<file path="src/rtl/mul_sequencer.sv">
// rtl/mul_sequencer.sv - multi-cycle MUL/IMUL sequencer around a shared 8x8 multiplier
// Optional signed support is built when IMUL_EN is defined.
module mul_sequencer #(
  parameter int DONE_HOLD = 0
) (
  input  logic        clk,
  input  logic        rst,
  input  logic        start,
  input  logic        byte_mode,
  input  logic        signed_op,
  input  logic [15:0] op_a,
  input  logic [15:0] op_b,
  output logic        busy,
  output logic        done,
  output logic [31:0] result,
  output logic        cf_of,
  output logic [7:0]  mul_a,
  output logic [7:0]  mul_b,
  input  logic [15:0] mul_p
);

  typedef enum logic [2:0] {IDLE, PP0, PP1, PP2, PP3, FIN} state_t;

  state_t      state;
  logic [15:0] a_reg, b_reg;
  logic        word_reg, neg_reg, sgn_reg;
  logic [31:0] acc;

  logic [15:0] a_mag, b_mag;
  logic        neg_in, sgn_in;
  logic [7:0]  a_lo_neg, b_lo_neg;

  // Operand magnitudes and product sign, captured at the accepting edge
  always_comb begin
    a_mag    = byte_mode ? {8'h00, op_a[7:0]} : op_a;
    b_mag    = byte_mode ? {8'h00, op_b[7:0]} : op_b;
    neg_in   = 1'b0;
    sgn_in   = 1'b0;
    a_lo_neg = -op_a[7:0];
    b_lo_neg = -op_b[7:0];
`ifdef IMUL_EN
    if (signed_op) begin
      sgn_in = 1'b1;
      if (byte_mode) begin
        neg_in = op_a[7] ^ op_b[7];
        if (op_a[7]) a_mag = {8'h00, a_lo_neg};
        if (op_b[7]) b_mag = {8'h00, b_lo_neg};
      end else begin
        neg_in = op_a[15] ^ op_b[15];
        if (op_a[15]) a_mag = -op_a;
        if (op_b[15]) b_mag = -op_b;
      end
    end
`endif
  end

`ifndef IMUL_EN
  logic unused_signed;
  assign unused_signed = signed_op ^ (^a_lo_neg) ^ (^b_lo_neg);
`endif

  logic [31:0] fin_res;
  logic [15:0] fin_lo;
  logic        fin_cf;

  always_comb begin
    fin_res = 32'h0;
    fin_lo  = 16'h0;
    fin_cf  = 1'b0;
    if (word_reg) begin
      fin_res = neg_reg ? -acc : acc;
      fin_cf  = sgn_reg ? (fin_res[31:16] != {16{fin_res[15]}})
                        : (fin_res[31:16] != 16'h0);
    end else begin
      fin_lo  = neg_reg ? -acc[15:0] : acc[15:0];
      fin_res = {16'h0, fin_lo};
      fin_cf  = sgn_reg ? (fin_lo[15:8] != {8{fin_lo[7]}})
                        : (fin_lo[15:8] != 8'h0);
    end
  end

  always_ff @(posedge clk or posedge rst) begin
    if (rst) begin
      state    <= IDLE;
      busy     <= 1'b0;
      done     <= 1'b0;
      result   <= 32'h0;
      cf_of    <= 1'b0;
      mul_a    <= 8'h0;
      mul_b    <= 8'h0;
      a_reg    <= 16'h0;
      b_reg    <= 16'h0;
      word_reg <= 1'b0;
      neg_reg  <= 1'b0;
      sgn_reg  <= 1'b0;
      acc      <= 32'h0;
    end else begin
      if (DONE_HOLD == 0) done <= 1'b0;
      case (state)
        IDLE: begin
          if (start) begin
            a_reg    <= a_mag;
            b_reg    <= b_mag;
            word_reg <= ~byte_mode;
            neg_reg  <= neg_in;
            sgn_reg  <= sgn_in;
            acc      <= 32'h0;
            mul_a    <= a_mag[7:0];
            mul_b    <= b_mag[7:0];
            busy     <= 1'b1;
            done     <= 1'b0;
            state    <= PP0;
          end
        end
        PP0: begin
          acc <= acc + {16'h0, mul_p};
          if (word_reg) begin
            mul_a <= a_reg[7:0];
            mul_b <= b_reg[15:8];
            state <= PP1;
          end else begin
            mul_a <= 8'h0;
            mul_b <= 8'h0;
            state <= FIN;
          end
        end
        PP1: begin
          acc   <= acc + {8'h0, mul_p, 8'h0};
          mul_a <= a_reg[15:8];
          mul_b <= b_reg[7:0];
          state <= PP2;
        end
        PP2: begin
          acc   <= acc + {8'h0, mul_p, 8'h0};
          mul_a <= a_reg[15:8];
          mul_b <= b_reg[15:8];
          state <= PP3;
        end
        PP3: begin
          acc   <= acc + {mul_p, 16'h0};
          mul_a <= 8'h0;
          mul_b <= 8'h0;
          state <= FIN;
        end
        FIN: begin
          result <= fin_res;
          cf_of  <= fin_cf;
          done   <= 1'b1;
          busy   <= 1'b0;
          state  <= IDLE;
        end
        default: state <= IDLE;
      endcase
    end
  end

endmodule

</file>
<file path="config.mk">
export PLATFORM = asap7
export DESIGN_NAME = mul_sequencer
export DESIGN_NICKNAME = d
export VERILOG_FILES = /design/src/rtl/mul_sequencer.sv
export SDC_FILE = /design/constraint.sdc
export NUM_CORES = 1
export LEC_CHECK = 0
export ABC_AREA = 1
export BUFFER_PORTS_ARGS = -buffer_cell BUFx4_ASAP7_75t_R
export CAP_MARGIN = 20
export CORE_AREA = 1 1 23.6 28.3
export CORNER = WC
export CTS_BUF_LIST = BUFx4_ASAP7_75t_R
export DETAILED_ROUTE_END_ITERATION = 6
export DIE_AREA = 0 0 24.6 29.3
export HOLD_SLACK_MARGIN = 12.0
export PLACE_DENSITY = 0.44
export SYNTH_ARGS = -nofsm -noshare
export SYNTH_HDL_FRONTEND = slang
export SYNTH_SLANG_ARGS = --single-unit
</file>
<file path="constraint.sdc">
# times in ps, capacitances in fF
create_clock -name clk -period 828 [get_ports clk]
set_input_delay 0 -clock clk [delete_from_list [all_inputs] [get_ports clk]]
set_output_delay 0 -clock clk [all_outputs]
set_load 1 [all_outputs]
</file>
==> metrics.csv, run 1 <==
stage,metric,value,unit
run_status,status,"finished, final reports clean",
worst_setup_path,reg-to-reg endpoint,mul_b[4],
worst_setup_path,"delay-heaviest family, CP",buffers and inverters,
logic_synthesis,Synthesis Warnings,1,
worst_setup_path,nature of the critical path endpoint,flip-flop,
cts,clock-pin slew of the registers on the worst-case setup and hold paths,41,ps
finish,diode count,0,
sta,unrepaired setup endpoints after global routing,no,
route,DR pass1 iterations,4,
power_and_ir_drop,Clock power frac,8.0,%
logic_synthesis,ys flop type,DFFASRHQNx1,
logic_synthesis,dominant cell type by area after synthesis,DFFASRHQNx1,
sta,Hold Fails Final Rpt,0,
sta,Achievable Freq,1520,MHz
sta,Slew Limit Headroom,23.8,%
logic_synthesis,"Seq/Total Area, Yosys",29.8,%
power_and_ir_drop,Comb power frac,70.0,%
power_and_ir_drop,Sequential Power Share,22.0,%
placed_design,gp weighted congestion,0.599,
cts,Skew-Pair Late Insertion Delay,120,ps
sta,fin crit period,658,ps
sta,WHS,25.5,ps
cts,Post-CTS Setup Bufs,0,
route,DR WL M4,208,um
global_routing,Tot GR Track Use,7.61,%
finish,multi-input logic area,89.0,um^2
placed_design,Placed Instances,1640,
route,Via density,6.56,
route,Antenna Nets Post-Route,0,
sta,final setup violation count,0,
power_and_ir_drop,Power Density,6510,nW/um^2
route,Post-Route WL,4520,um
sta,Sum Neg Setup Slack,0,ps
worst_setup_path,CP dominant cell by count,INVx1,
global_routing,largest net degree at the start of global routing,63,
cts,H-tree Lvls,4,
worst_setup_path,critical path class,reg2reg,
logic_synthesis,Async SR Flop Fraction,100,%
placed_design,placed instance area,168,um^2
route,initial drt markers,246,
power_and_ir_drop,Final Power,0.00119,W
global_routing,first-pass GRT wire length,6660,um
worst_setup_path,CP arrival,745,ps
worst_setup_path,cells on worst reg2reg path,7,
logic_synthesis,Post-Synthesis Cells,1270,
global_routing,total global routing overflow,0,
power_and_ir_drop,switching power,0.000568,W
global_routing,vias in the first global route,11100,
die,Die X,24.6,um
worst_setup_path,last element of the critical path,mul_b[4],
route,post-DR wirelength/cell,2.46,um
flow_run,Max-Cap Viols,0,
route,DRC,0,
die,Initial Util,24.8,%
worst_setup_path,worst r2r src,state[0],
die,Rows,100,
sta,final max-slew violation count,0,
placed_design,placed wire-length estimate,3520,um
route,M3 wire len,2370,um
cts,CTS Root Cell,BUFx4,
cts,CTS buffer count,17,
sta,Slew @ Worst Pin,244,ps
worst_setup_path,FF-to-FF setup slack,170,ps
sta,fin crit share,79.5,%
die,Die Ht,29.3,um
worst_setup_path,CP bufs+invs,3,
finish,Final nets,1677,
power_and_ir_drop,worst vdd ir,2.09,mV
logic_synthesis,Syn Std Cell Area,151,um^2
die,core area,609,um^2
worst_setup_path,CP peak stage delay,133,ps
worst_setup_path,crit-path max FO,19,
cts,clk sinks,119,
die,full die area,721,um^2
cts,clock tree buffer depth,2,
worst_setup_path,Crit. Startpoint,state[0],
route,routed via count,12000,
worst_setup_path,crit-path cells,"NAND2x1, XOR2x2, INVx1, NOR2x2, INVx1, BUFx2, OA21x2",
power_and_ir_drop,total leakage power,1840,nW
die,IO Pins,104,
placed_design,number of port buffers,102,
worst_setup_path,CP Depth,7,
route,M2 wire length,1840,um
finish,Post-Layout Inst Area,183,um^2
worst_setup_path,Worst path slowest cell,DFFASRHQNx1,
power_and_ir_drop,Sw Ratio,47.7,%
logic_synthesis,post-synth cell types,43,
finish,FILL cells,3035,
logic_synthesis,top cells by area in the synthesized netlist,"DFFASRHQNx1, INVx1, NAND2x1, AO21x1, OAI21x1",
logic_synthesis,post-synth top area share,29.8,%
logic_synthesis,Yosys reg bits,119,
hold_path,Hold WC Path Type,in2reg,
finish,largest registers,"acc (32), result (32)",
finish,Seq. cell area,45.1,um^2
finish,share of cells above drive strength 1,32.1,%
finish,synthesis-to-finish area growth,21.1,%
sta,Worst Skew,10.6,ps
logic_synthesis,Mapped Avg Cell Area,0.119,um^2
worst_setup_path,startpoint types,flip-flop,
cts,CTS tree,built,
worst_setup_path,CP required,914,ps
finish,post-route insts no fill,1834,
power_and_ir_drop,Internal,0.000621,W
cts,hold buffers post-CTS,156,
worst reg2reg max path: cells and delay by family, from the launching register on:
family | cells | stage delay [ps]
buffers and inverters | 3 | 243
XOR/XNOR | 1 | 65
AO/OA/AOI/OAI | 1 | 50
flip-flops | 1 | 133
AND/OR/NAND/NOR | 2 | 136
cell type report:
type / count / area share (%)
Clock inverter: 15 / 0.813
Clock buffer: 17 / 0.948
Inverter: 251 / 6.14
Timing Repair Buffer: 279 / 12.8
Multi-Input combinational cell: 834 / 48.6
Sequential cell: 119 / 24.6
Tie cell: 119 / 2.84
Tap cell: 200 / 3.19
power by group through the flow:
stage               Sequential (W)   Clock, W  Combinational, W
floorplan                 0.000237          0          0.000706
finish                    0.000263  0.0000952          0.000834
CTS                       0.000262  0.0000979          0.000838
detailed placement        0.000266          0          0.000807
global placement          0.000266          0          0.000803
global route              0.000266   0.000103          0.000877
worst min-delay path by stage:
stage | cells past startpoint | end | slack [ps] | from
6_report | 6 | acc[28] | 25 | mul_p[12]
5_1_grt | 6 | b_reg[14] | 13 | op_b[14]
4_1_cts | 6 | a_reg[8] | 13 | op_a[8]
3_5_place_dp | 2 | a_reg[13] | 48 | op_a[13]
3_3_place_gp | 2 | a_reg[9] | 48 | op_a[9]
2_1_floorplan | 1 | a_reg[10] | 9 | op_a[10]
synthesized netlist by cell type (8+ instances only):
cell type	number
DFFASRHQNx1	119
AO32x1	18
INVx2	10
INVx1	239
NOR2x1	98
XOR2x2	43
XNOR2x2	31
OAI21x1	76
NAND2x1	115
AO21x1	108
BUFx2	41
AOI21x1	72
OA21x2	28
BUFx6f	10
AO22x1	17
NAND3x1	12
AND4x1	8
AND3x1	67
AND2x2	69
AO221x1	12
through the flow:
step	utilization [%]	setup slack [ps]
detailed placement	27.5	174
finish	30.0	170
CTS	30.0	163
global route	30.0	136
global placement	27.5	180
floorplan	-	265
layout by cell type, fill, tap and decap left out, types with 12 or more instances in the layout:
master / synthesis / final
NAND3x1: 12 / 12
AND2x2: 69 / 69
XNOR2x2: 31 / 31
INVx1: 239 / 237
AOI21x1: 72 / 72
BUFx4: 1 / 119
INVx2: 10 / 16
NAND2x1: 115 / 115
DFFASRHQNx1: 119 / 119
AND3x1: 67 / 67
AO32x1: 18 / 18
AO221x1: 12 / 12
XOR2x2: 43 / 43
AO21x1: 108 / 108
AO22x1: 17 / 17
OAI21x1: 76 / 76
NOR2x1: 98 / 98
OA21x2: 28 / 28
TIEHIx1: 1 / 119
BUFx2: 41 / 175
layer usage:
| layer | up-vias | share of wire (%) | global-route usage (%) |
|---|---|---|---|
| M3 | 436 | 52 | 16.7 |
| M4 | 78 | 4.6 | 1.46 |
| M2 | 6877 | 41 | 17.0 |
| M7 | - | 0 | 0 |
| M1 | 4636 | - | - |
| M5 | 0 | 2.2 | 1.64 |
| M6 | 0 | 0 | 0 |
logic make-up after synthesis:
logic type,count (synthesis),share of synthesized area (%)
AO/OA/AOI/OAI,344,24.9
XOR/XNOR,77,8.20
adder cells (fa/ha/maj),9,0.926
buffers and inverters,316,11.3
flip-flops,119,29.8
other,1,0.0289
AND/OR/NAND/NOR,404,24.8
Power figures use the tool's default switching activity.
==> run 2, diff against run 1 <==
- clock period: 828 -> 650 ps (I/O delays scaled with it)
==> run 2 against run 1 <==
Compared with the run above: critical path depth did not move; worst hold slack got worse by 4.1 ps; via count rose by 1.6%; worst setup slack got worse by 120 ps; die area did not move.
==> metrics.csv, run 2 (same netlist as run 1, synthesis figures left out) <==
stage,metric,value,unit
run_status,status,"finished, final reports clean",
global_routing,Tot GR Track Use,7.88,%
cts,Skew-Pair Late Insertion Delay,119,ps
route,Max Used Layer,M7,
die,Die Ht,29.3,um
global_routing,vias in the first global route,11400,
sta,fin crit share,93.1,%
power_and_ir_drop,total leakage power,1870,nW
worst_setup_path,FF-to-FF setup slack,45,ps
worst_setup_path,cells on worst reg2reg path,7,
route,post-DR wirelength/cell,2.51,um
worst_setup_path,CP arrival,714,ps
finish,Post-Layout Inst Area,185,um^2
worst_setup_path,last element of the critical path,b_reg[13],
worst_setup_path,CP required,759,ps
cts,Post-CTS Setup Bufs,0,
finish,"commonest non-fill, non-tap cell in the layout",INVx1,
worst_setup_path,CP Depth,7,
worst_setup_path,CP peak stage delay,134,ps
cts,CTS Root Cell,BUFx4,
sta,Slew Limit Headroom,34.7,%
power_and_ir_drop,worst vdd ir,1.92,mV
finish,FILL cells,3029,
placed_design,gp weighted congestion,0.613,
route,Antenna Nets Post-Route,0,
worst_setup_path,crit-path max FO,17,
worst_setup_path,reg-to-reg endpoint,b_reg[13],
route,Post-Route WL,4650,um
sta,Achievable Freq,1650,MHz
die,Initial Util,24.8,%
finish,Final nets,1694,
worst_setup_path,Crit. Startpoint,state[1],
power_and_ir_drop,Comb power frac,71.3,%
sta,Worst Skew,9.35,ps
die,Die X,24.6,um
sta,Hold Fails Final Rpt,0,
finish,Seq. cell area,45.1,um^2
worst_setup_path,CP bufs+invs,2,
sta,unrepaired setup endpoints after global routing,no,
finish,"commonest non-fill, non-tap cells in the layout","INVx1, BUFx2, BUFx4",
die,full die area,721,um^2
sta,Sum Neg Setup Slack,0,ps
route,Via density,6.60,
cts,CTS buffer count,17,
finish,share of cells above drive strength 1,32.8,%
finish,multi-input logic area,89.0,um^2
die,Rows,100,
sta,Slew @ Worst Pin,209,ps
route,initial drt markers,146,
global_routing,largest net degree at the start of global routing,57,
route,DR WL M4,237,um
cts,clock-pin slew of the registers on the worst-case setup and hold paths,38,ps
die,IO Pins,104,
power_and_ir_drop,Sw Ratio,47.6,%
cts,clock tree buffer depth,2,
finish,largest registers,"acc (32), result (32)",
worst_setup_path,nature of the critical path endpoint,flip-flop,
route,M2 wire length,1850,um
placed_design,placed instance area,169,um^2
cts,clk sinks,119,
power_and_ir_drop,switching power,0.000731,W
power_and_ir_drop,Sequential Power Share,20.6,%
power_and_ir_drop,Clock power frac,8.1,%
route,routed via count,12200,
route,DR pass1 iterations,5,
die,core area,609,um^2
global_routing,total global routing overflow,0,
sta,WHS,21.4,ps
finish,diode count,0,
worst_setup_path,critical path class,reg2reg,
worst_setup_path,crit-path cells,"NAND2x1, NOR2x1, AND2x2, INVx1, NOR2x1, AO22x1, BUFx2",
hold_path,Hold WC Path Type,in2reg,
worst_setup_path,Worst path slowest cell,DFFASRHQNx1,
placed_design,number of port buffers,102,
sta,fin crit period,605,ps
cts,hold buffers post-CTS,156,
finish,synthesis-to-finish area growth,22.1,%
route,M3 wire len,2450,um
power_and_ir_drop,Internal,0.000804,W
worst_setup_path,CP dominant cell by count,NOR2x1,
worst_setup_path,worst r2r src,state[1],
route,DRC,0,
sta,final setup violation count,0,
flow_run,Max-Cap Viols,0,
global_routing,first-pass GRT wire length,6880,um
sta,final max-slew violation count,0,
power_and_ir_drop,Final Power,0.00154,W
power_and_ir_drop,Power Density,8320,nW/um^2
placed_design,placed wire-length estimate,3580,um
worst_setup_path,startpoint types,flip-flop,
cts,H-tree Lvls,4,
worst_setup_path,"delay-heaviest family, CP",simple AND/OR/NAND/NOR gates,
cts,CTS tree,built,
[run 2: power by group through the flow]
stage | Clock [W] | Combinational (W) | Sequential, W
after floorplan | 0 | 0.000898 | 0.000302
after global placement | 0 | 0.00106 | 0.000321
after detailed placement | 0 | 0.00106 | 0.000321
after CTS | 0.000128 | 0.00110 | 0.000316
after global routing | 0.000134 | 0.00116 | 0.000321
final | 0.000124 | 0.00110 | 0.000316
[run 2: worst reg2reg max path, stage by stage (launching register included)]
cell         delay (ps)
DFFASRHQNx1         134
NAND2x1              81
NOR2x1               36
AND2x2               52
INVx1                77
NOR2x1              116
AO22x1               71
BUFx2                31
[run 2: worst min path at each step]
stage	from	endpoint	depth (start not counted)
3_3_place_gp	op_a[9]	a_reg[9]	2
3_5_place_dp	op_b[12]	b_reg[12]	2
5_1_grt	op_b[10]	b_reg[10]	6
4_1_cts	op_a[10]	a_reg[10]	6
6_report	start	state[0]	5
2_1_floorplan	op_a[10]	a_reg[10]	1
[run 2: per-layer routing]
layer | global-route usage [%] | vias to the layer above
M1 | - | 4668
M2 | 17.3 | 6961
M3 | 17.4 | 506
M4 | 1.53 | 77
M5 | 1.82 | 2
M6 | 0 | 2
M7 | 0 | -
[run 2: metrics by stage]
stage / instances / worst slack (ps) / util, %
5_1_grt: 1851 / 5.50 / 30.3
3_3_place_gp: 1658 / 65.2 / 27.8
6_report: 1851 / 44.6 / 30.3
2_1_floorplan: 1388 / 86.8 / -
4_1_cts: 1846 / 39.0 / 30.2
3_5_place_dp: 1658 / 68.0 / 27.8
[run 2: final cells by class]
| class | count | area share (%) |
|---|---|---|
| tap | 200 | 3.16 |
| clock buffer | 18 | 0.995 |
| sequential | 119 | 24.4 |
| multi-input combinational | 834 | 48.2 |
| tie | 119 | 2.82 |
| timing repair buffer | 296 | 13.4 |
| inverter | 251 | 6.09 |
| clock inverter | 14 | 0.900 |
==> run 3, diff against run 2 <==
- CORE_AREA: 1 1 23.6 28.3 -> 1 1 17.9 21.4
- DIE_AREA: 0 0 24.6 29.3 -> 0 0 18.9 22.4
- PLACE_DENSITY: 0.44 -> 0.66
==> run 3 against run 2 <==
Compared with the run above: cell count down 3.3%; critical path depth increased by 7; total power decreased by 1.2%; die area is 41% lower; combinational power about the same.
==> metrics.csv, run 3 (same netlist as run 1, synthesis figures left out) <==
stage,metric,value,unit
global_routing,total global routing overflow,0,
die,core area,341,um^2
die,Initial Util,44.3,%
flow_run,Max-Cap Viols,0,
cts,CTS Root Cell,BUFx4,
worst_setup_path,crit-path max FO,6,
route,Post-Route WL,4010,um
finish,share of cells above drive strength 1,32.4,%
worst_setup_path,nature of the critical path endpoint,flip-flop,
route,DRC,0,
worst_setup_path,CP arrival,685,ps
die,full die area,423,um^2
placed_design,placed wire-length estimate,3040,um
finish,"commonest non-fill, non-tap cell in the layout",INVx1,
placed_design,gp weighted congestion,0.645,
cts,clk sinks,119,
cts,clock tree buffer depth,2,
route,M2 wire length,1430,um
cts,CTS tree,built,
worst_setup_path,CP required,734,ps
route,post-DR wirelength/cell,2.24,um
route,Antenna Nets Post-Route,0,
finish,multi-input logic area,89.0,um^2
route,initial drt markers,219,
sta,Sum Neg Setup Slack,0,ps
die,Die Ht,22.4,um
cts,H-tree Lvls,4,
die,Rows,75,
worst_setup_path,critical path class,reg2reg,
power_and_ir_drop,worst vdd ir,2.99,mV
route,Via density,6.89,
placed_design,post-place setup slack,64.8,ps
route,DR pass1 iterations,4,
finish,Seq. cell area,45.1,um^2
sta,Slew Limit Headroom,27.9,%
global_routing,vias in the first global route,11100,
finish,FILL cells,1869,
finish,Final nets,1683,
sta,Slew @ Worst Pin,231,ps
finish,diode count,0,
global_routing,largest net degree at the start of global routing,75,
sta,post-route worst setup slack,49.8,ps
run_status,status,"finished, final reports clean",
cts,Skew-Pair Late Insertion Delay,118,ps
cts,Post-CTS Setup Bufs,0,
worst_setup_path,startpoint types,flip-flop,
hold_path,Hold WC Path Type,in2reg,
finish,"commonest non-fill, non-tap cells in the layout","INVx1, BUFx2, BUFx4",
finish,largest registers,"acc (32), result (32)",
sta,final setup violation count,0,
sta,fin crit period,600,ps
power_and_ir_drop,Power Density,8330,nW/um^2
sta,WHS,22.0,ps
finish,synthesis-to-finish area growth,20.6,%
cts,CTS buffer count,17,
sta,Achievable Freq,1670,MHz
sta,Worst Skew,10.8,ps
finish,Util after Layout,53.4,%
die,Die X,18.9,um
sta,unrepaired setup endpoints after global routing,no,
sta,Hold Fails Final Rpt,0,
route,routed via count,12300,
route,DR WL M4,395,um
die,IO Pins,104,
cts,clock-pin slew of the registers on the worst-case setup and hold paths,37,ps
global_routing,Tot GR Track Use,11.5,%
sta,fin crit share,92.3,%
route,M3 wire len,2120,um
global_routing,first-pass GRT wire length,6060,um
sta,final max-slew violation count,0,
power_and_ir_drop,total leakage power,1850,nW
placed_design,number of port buffers,102,
## run 3: path summary, 6_finish.rpt
path | startpoint | end | slack, ps | depth (start not counted)
hold / removal | mul_p[3] | acc[3] | 22 | 5
min in group asynchronous | rst | result[16] | 41 | 7
setup reg to reg | acc[0] | acc[17] | 50 | 14
hold reg to reg | result[12] | result[12] | 90 | 1
max in group asynchronous | rst | result[26] | 514 | 7
setup / recovery | acc[0] | acc[17] | 50 | 14
## run 3: repair_timing
item                                   CTS  global route
endpoints found under the hold margin  110             5
setup endpoints to repair                0             0
hold buffers                           152             3
## run 3: per-stage QoR
stage	total power, W	cell area [um^2]	std cells
after floorplan	0.00120	156	1388
after global placement	0.00135	168	1603
after detailed placement	0.00136	168	1603
after CTS	0.00151	182	1787
after global routing	0.00158	182	1790
final	0.00152	182	1790
## run 3: cell type report
| cell class | count | share of cell area [%] |
|---|---|---|
| sequential | 119 | 24.7 |
| clock inverter | 14 | 0.895 |
| tap | 150 | 2.40 |
| tie | 119 | 2.85 |
| inverter | 251 | 6.16 |
| timing repair buffer | 285 | 13.2 |
| clock buffer | 18 | 1.01 |
| multi-input combinational | 834 | 48.8 |
## run 3: layer usage
layer	track usage, %	share of wire (%)	vias up
M3	25.5	53	761
M7	0	0	-
M5	2.12	1.9	0
M6	0	0	0
M2	25.2	36	6845
M1	-	-	4648
M4	2.67	9.8	78
## run 3: critical path, stage by stage, from the launching register on
cell and delay, ps:
DFFASRHQNx1 87, INVx1 30, NAND2x1 35, INVx1 25
FAx1 53, NOR2x1 43, OAI21x1 40, OAI21x1 35
NAND2x2 26, NAND2x2 33, NAND2x2 49, AND2x4 42
AND2x4 26, OAI21x1 19, NAND2x2 19
## run 3: report_power, final
part | leakage [nW] | switching (W) | internal [W]
clock | 49.0 | 0.0000752 | 0.0000474
sequential | 262 | 0.0000581 | 0.000265
combinational | 1540 | 0.000585 | 0.000486
total | 1850 | 0.000718 | 0.000799
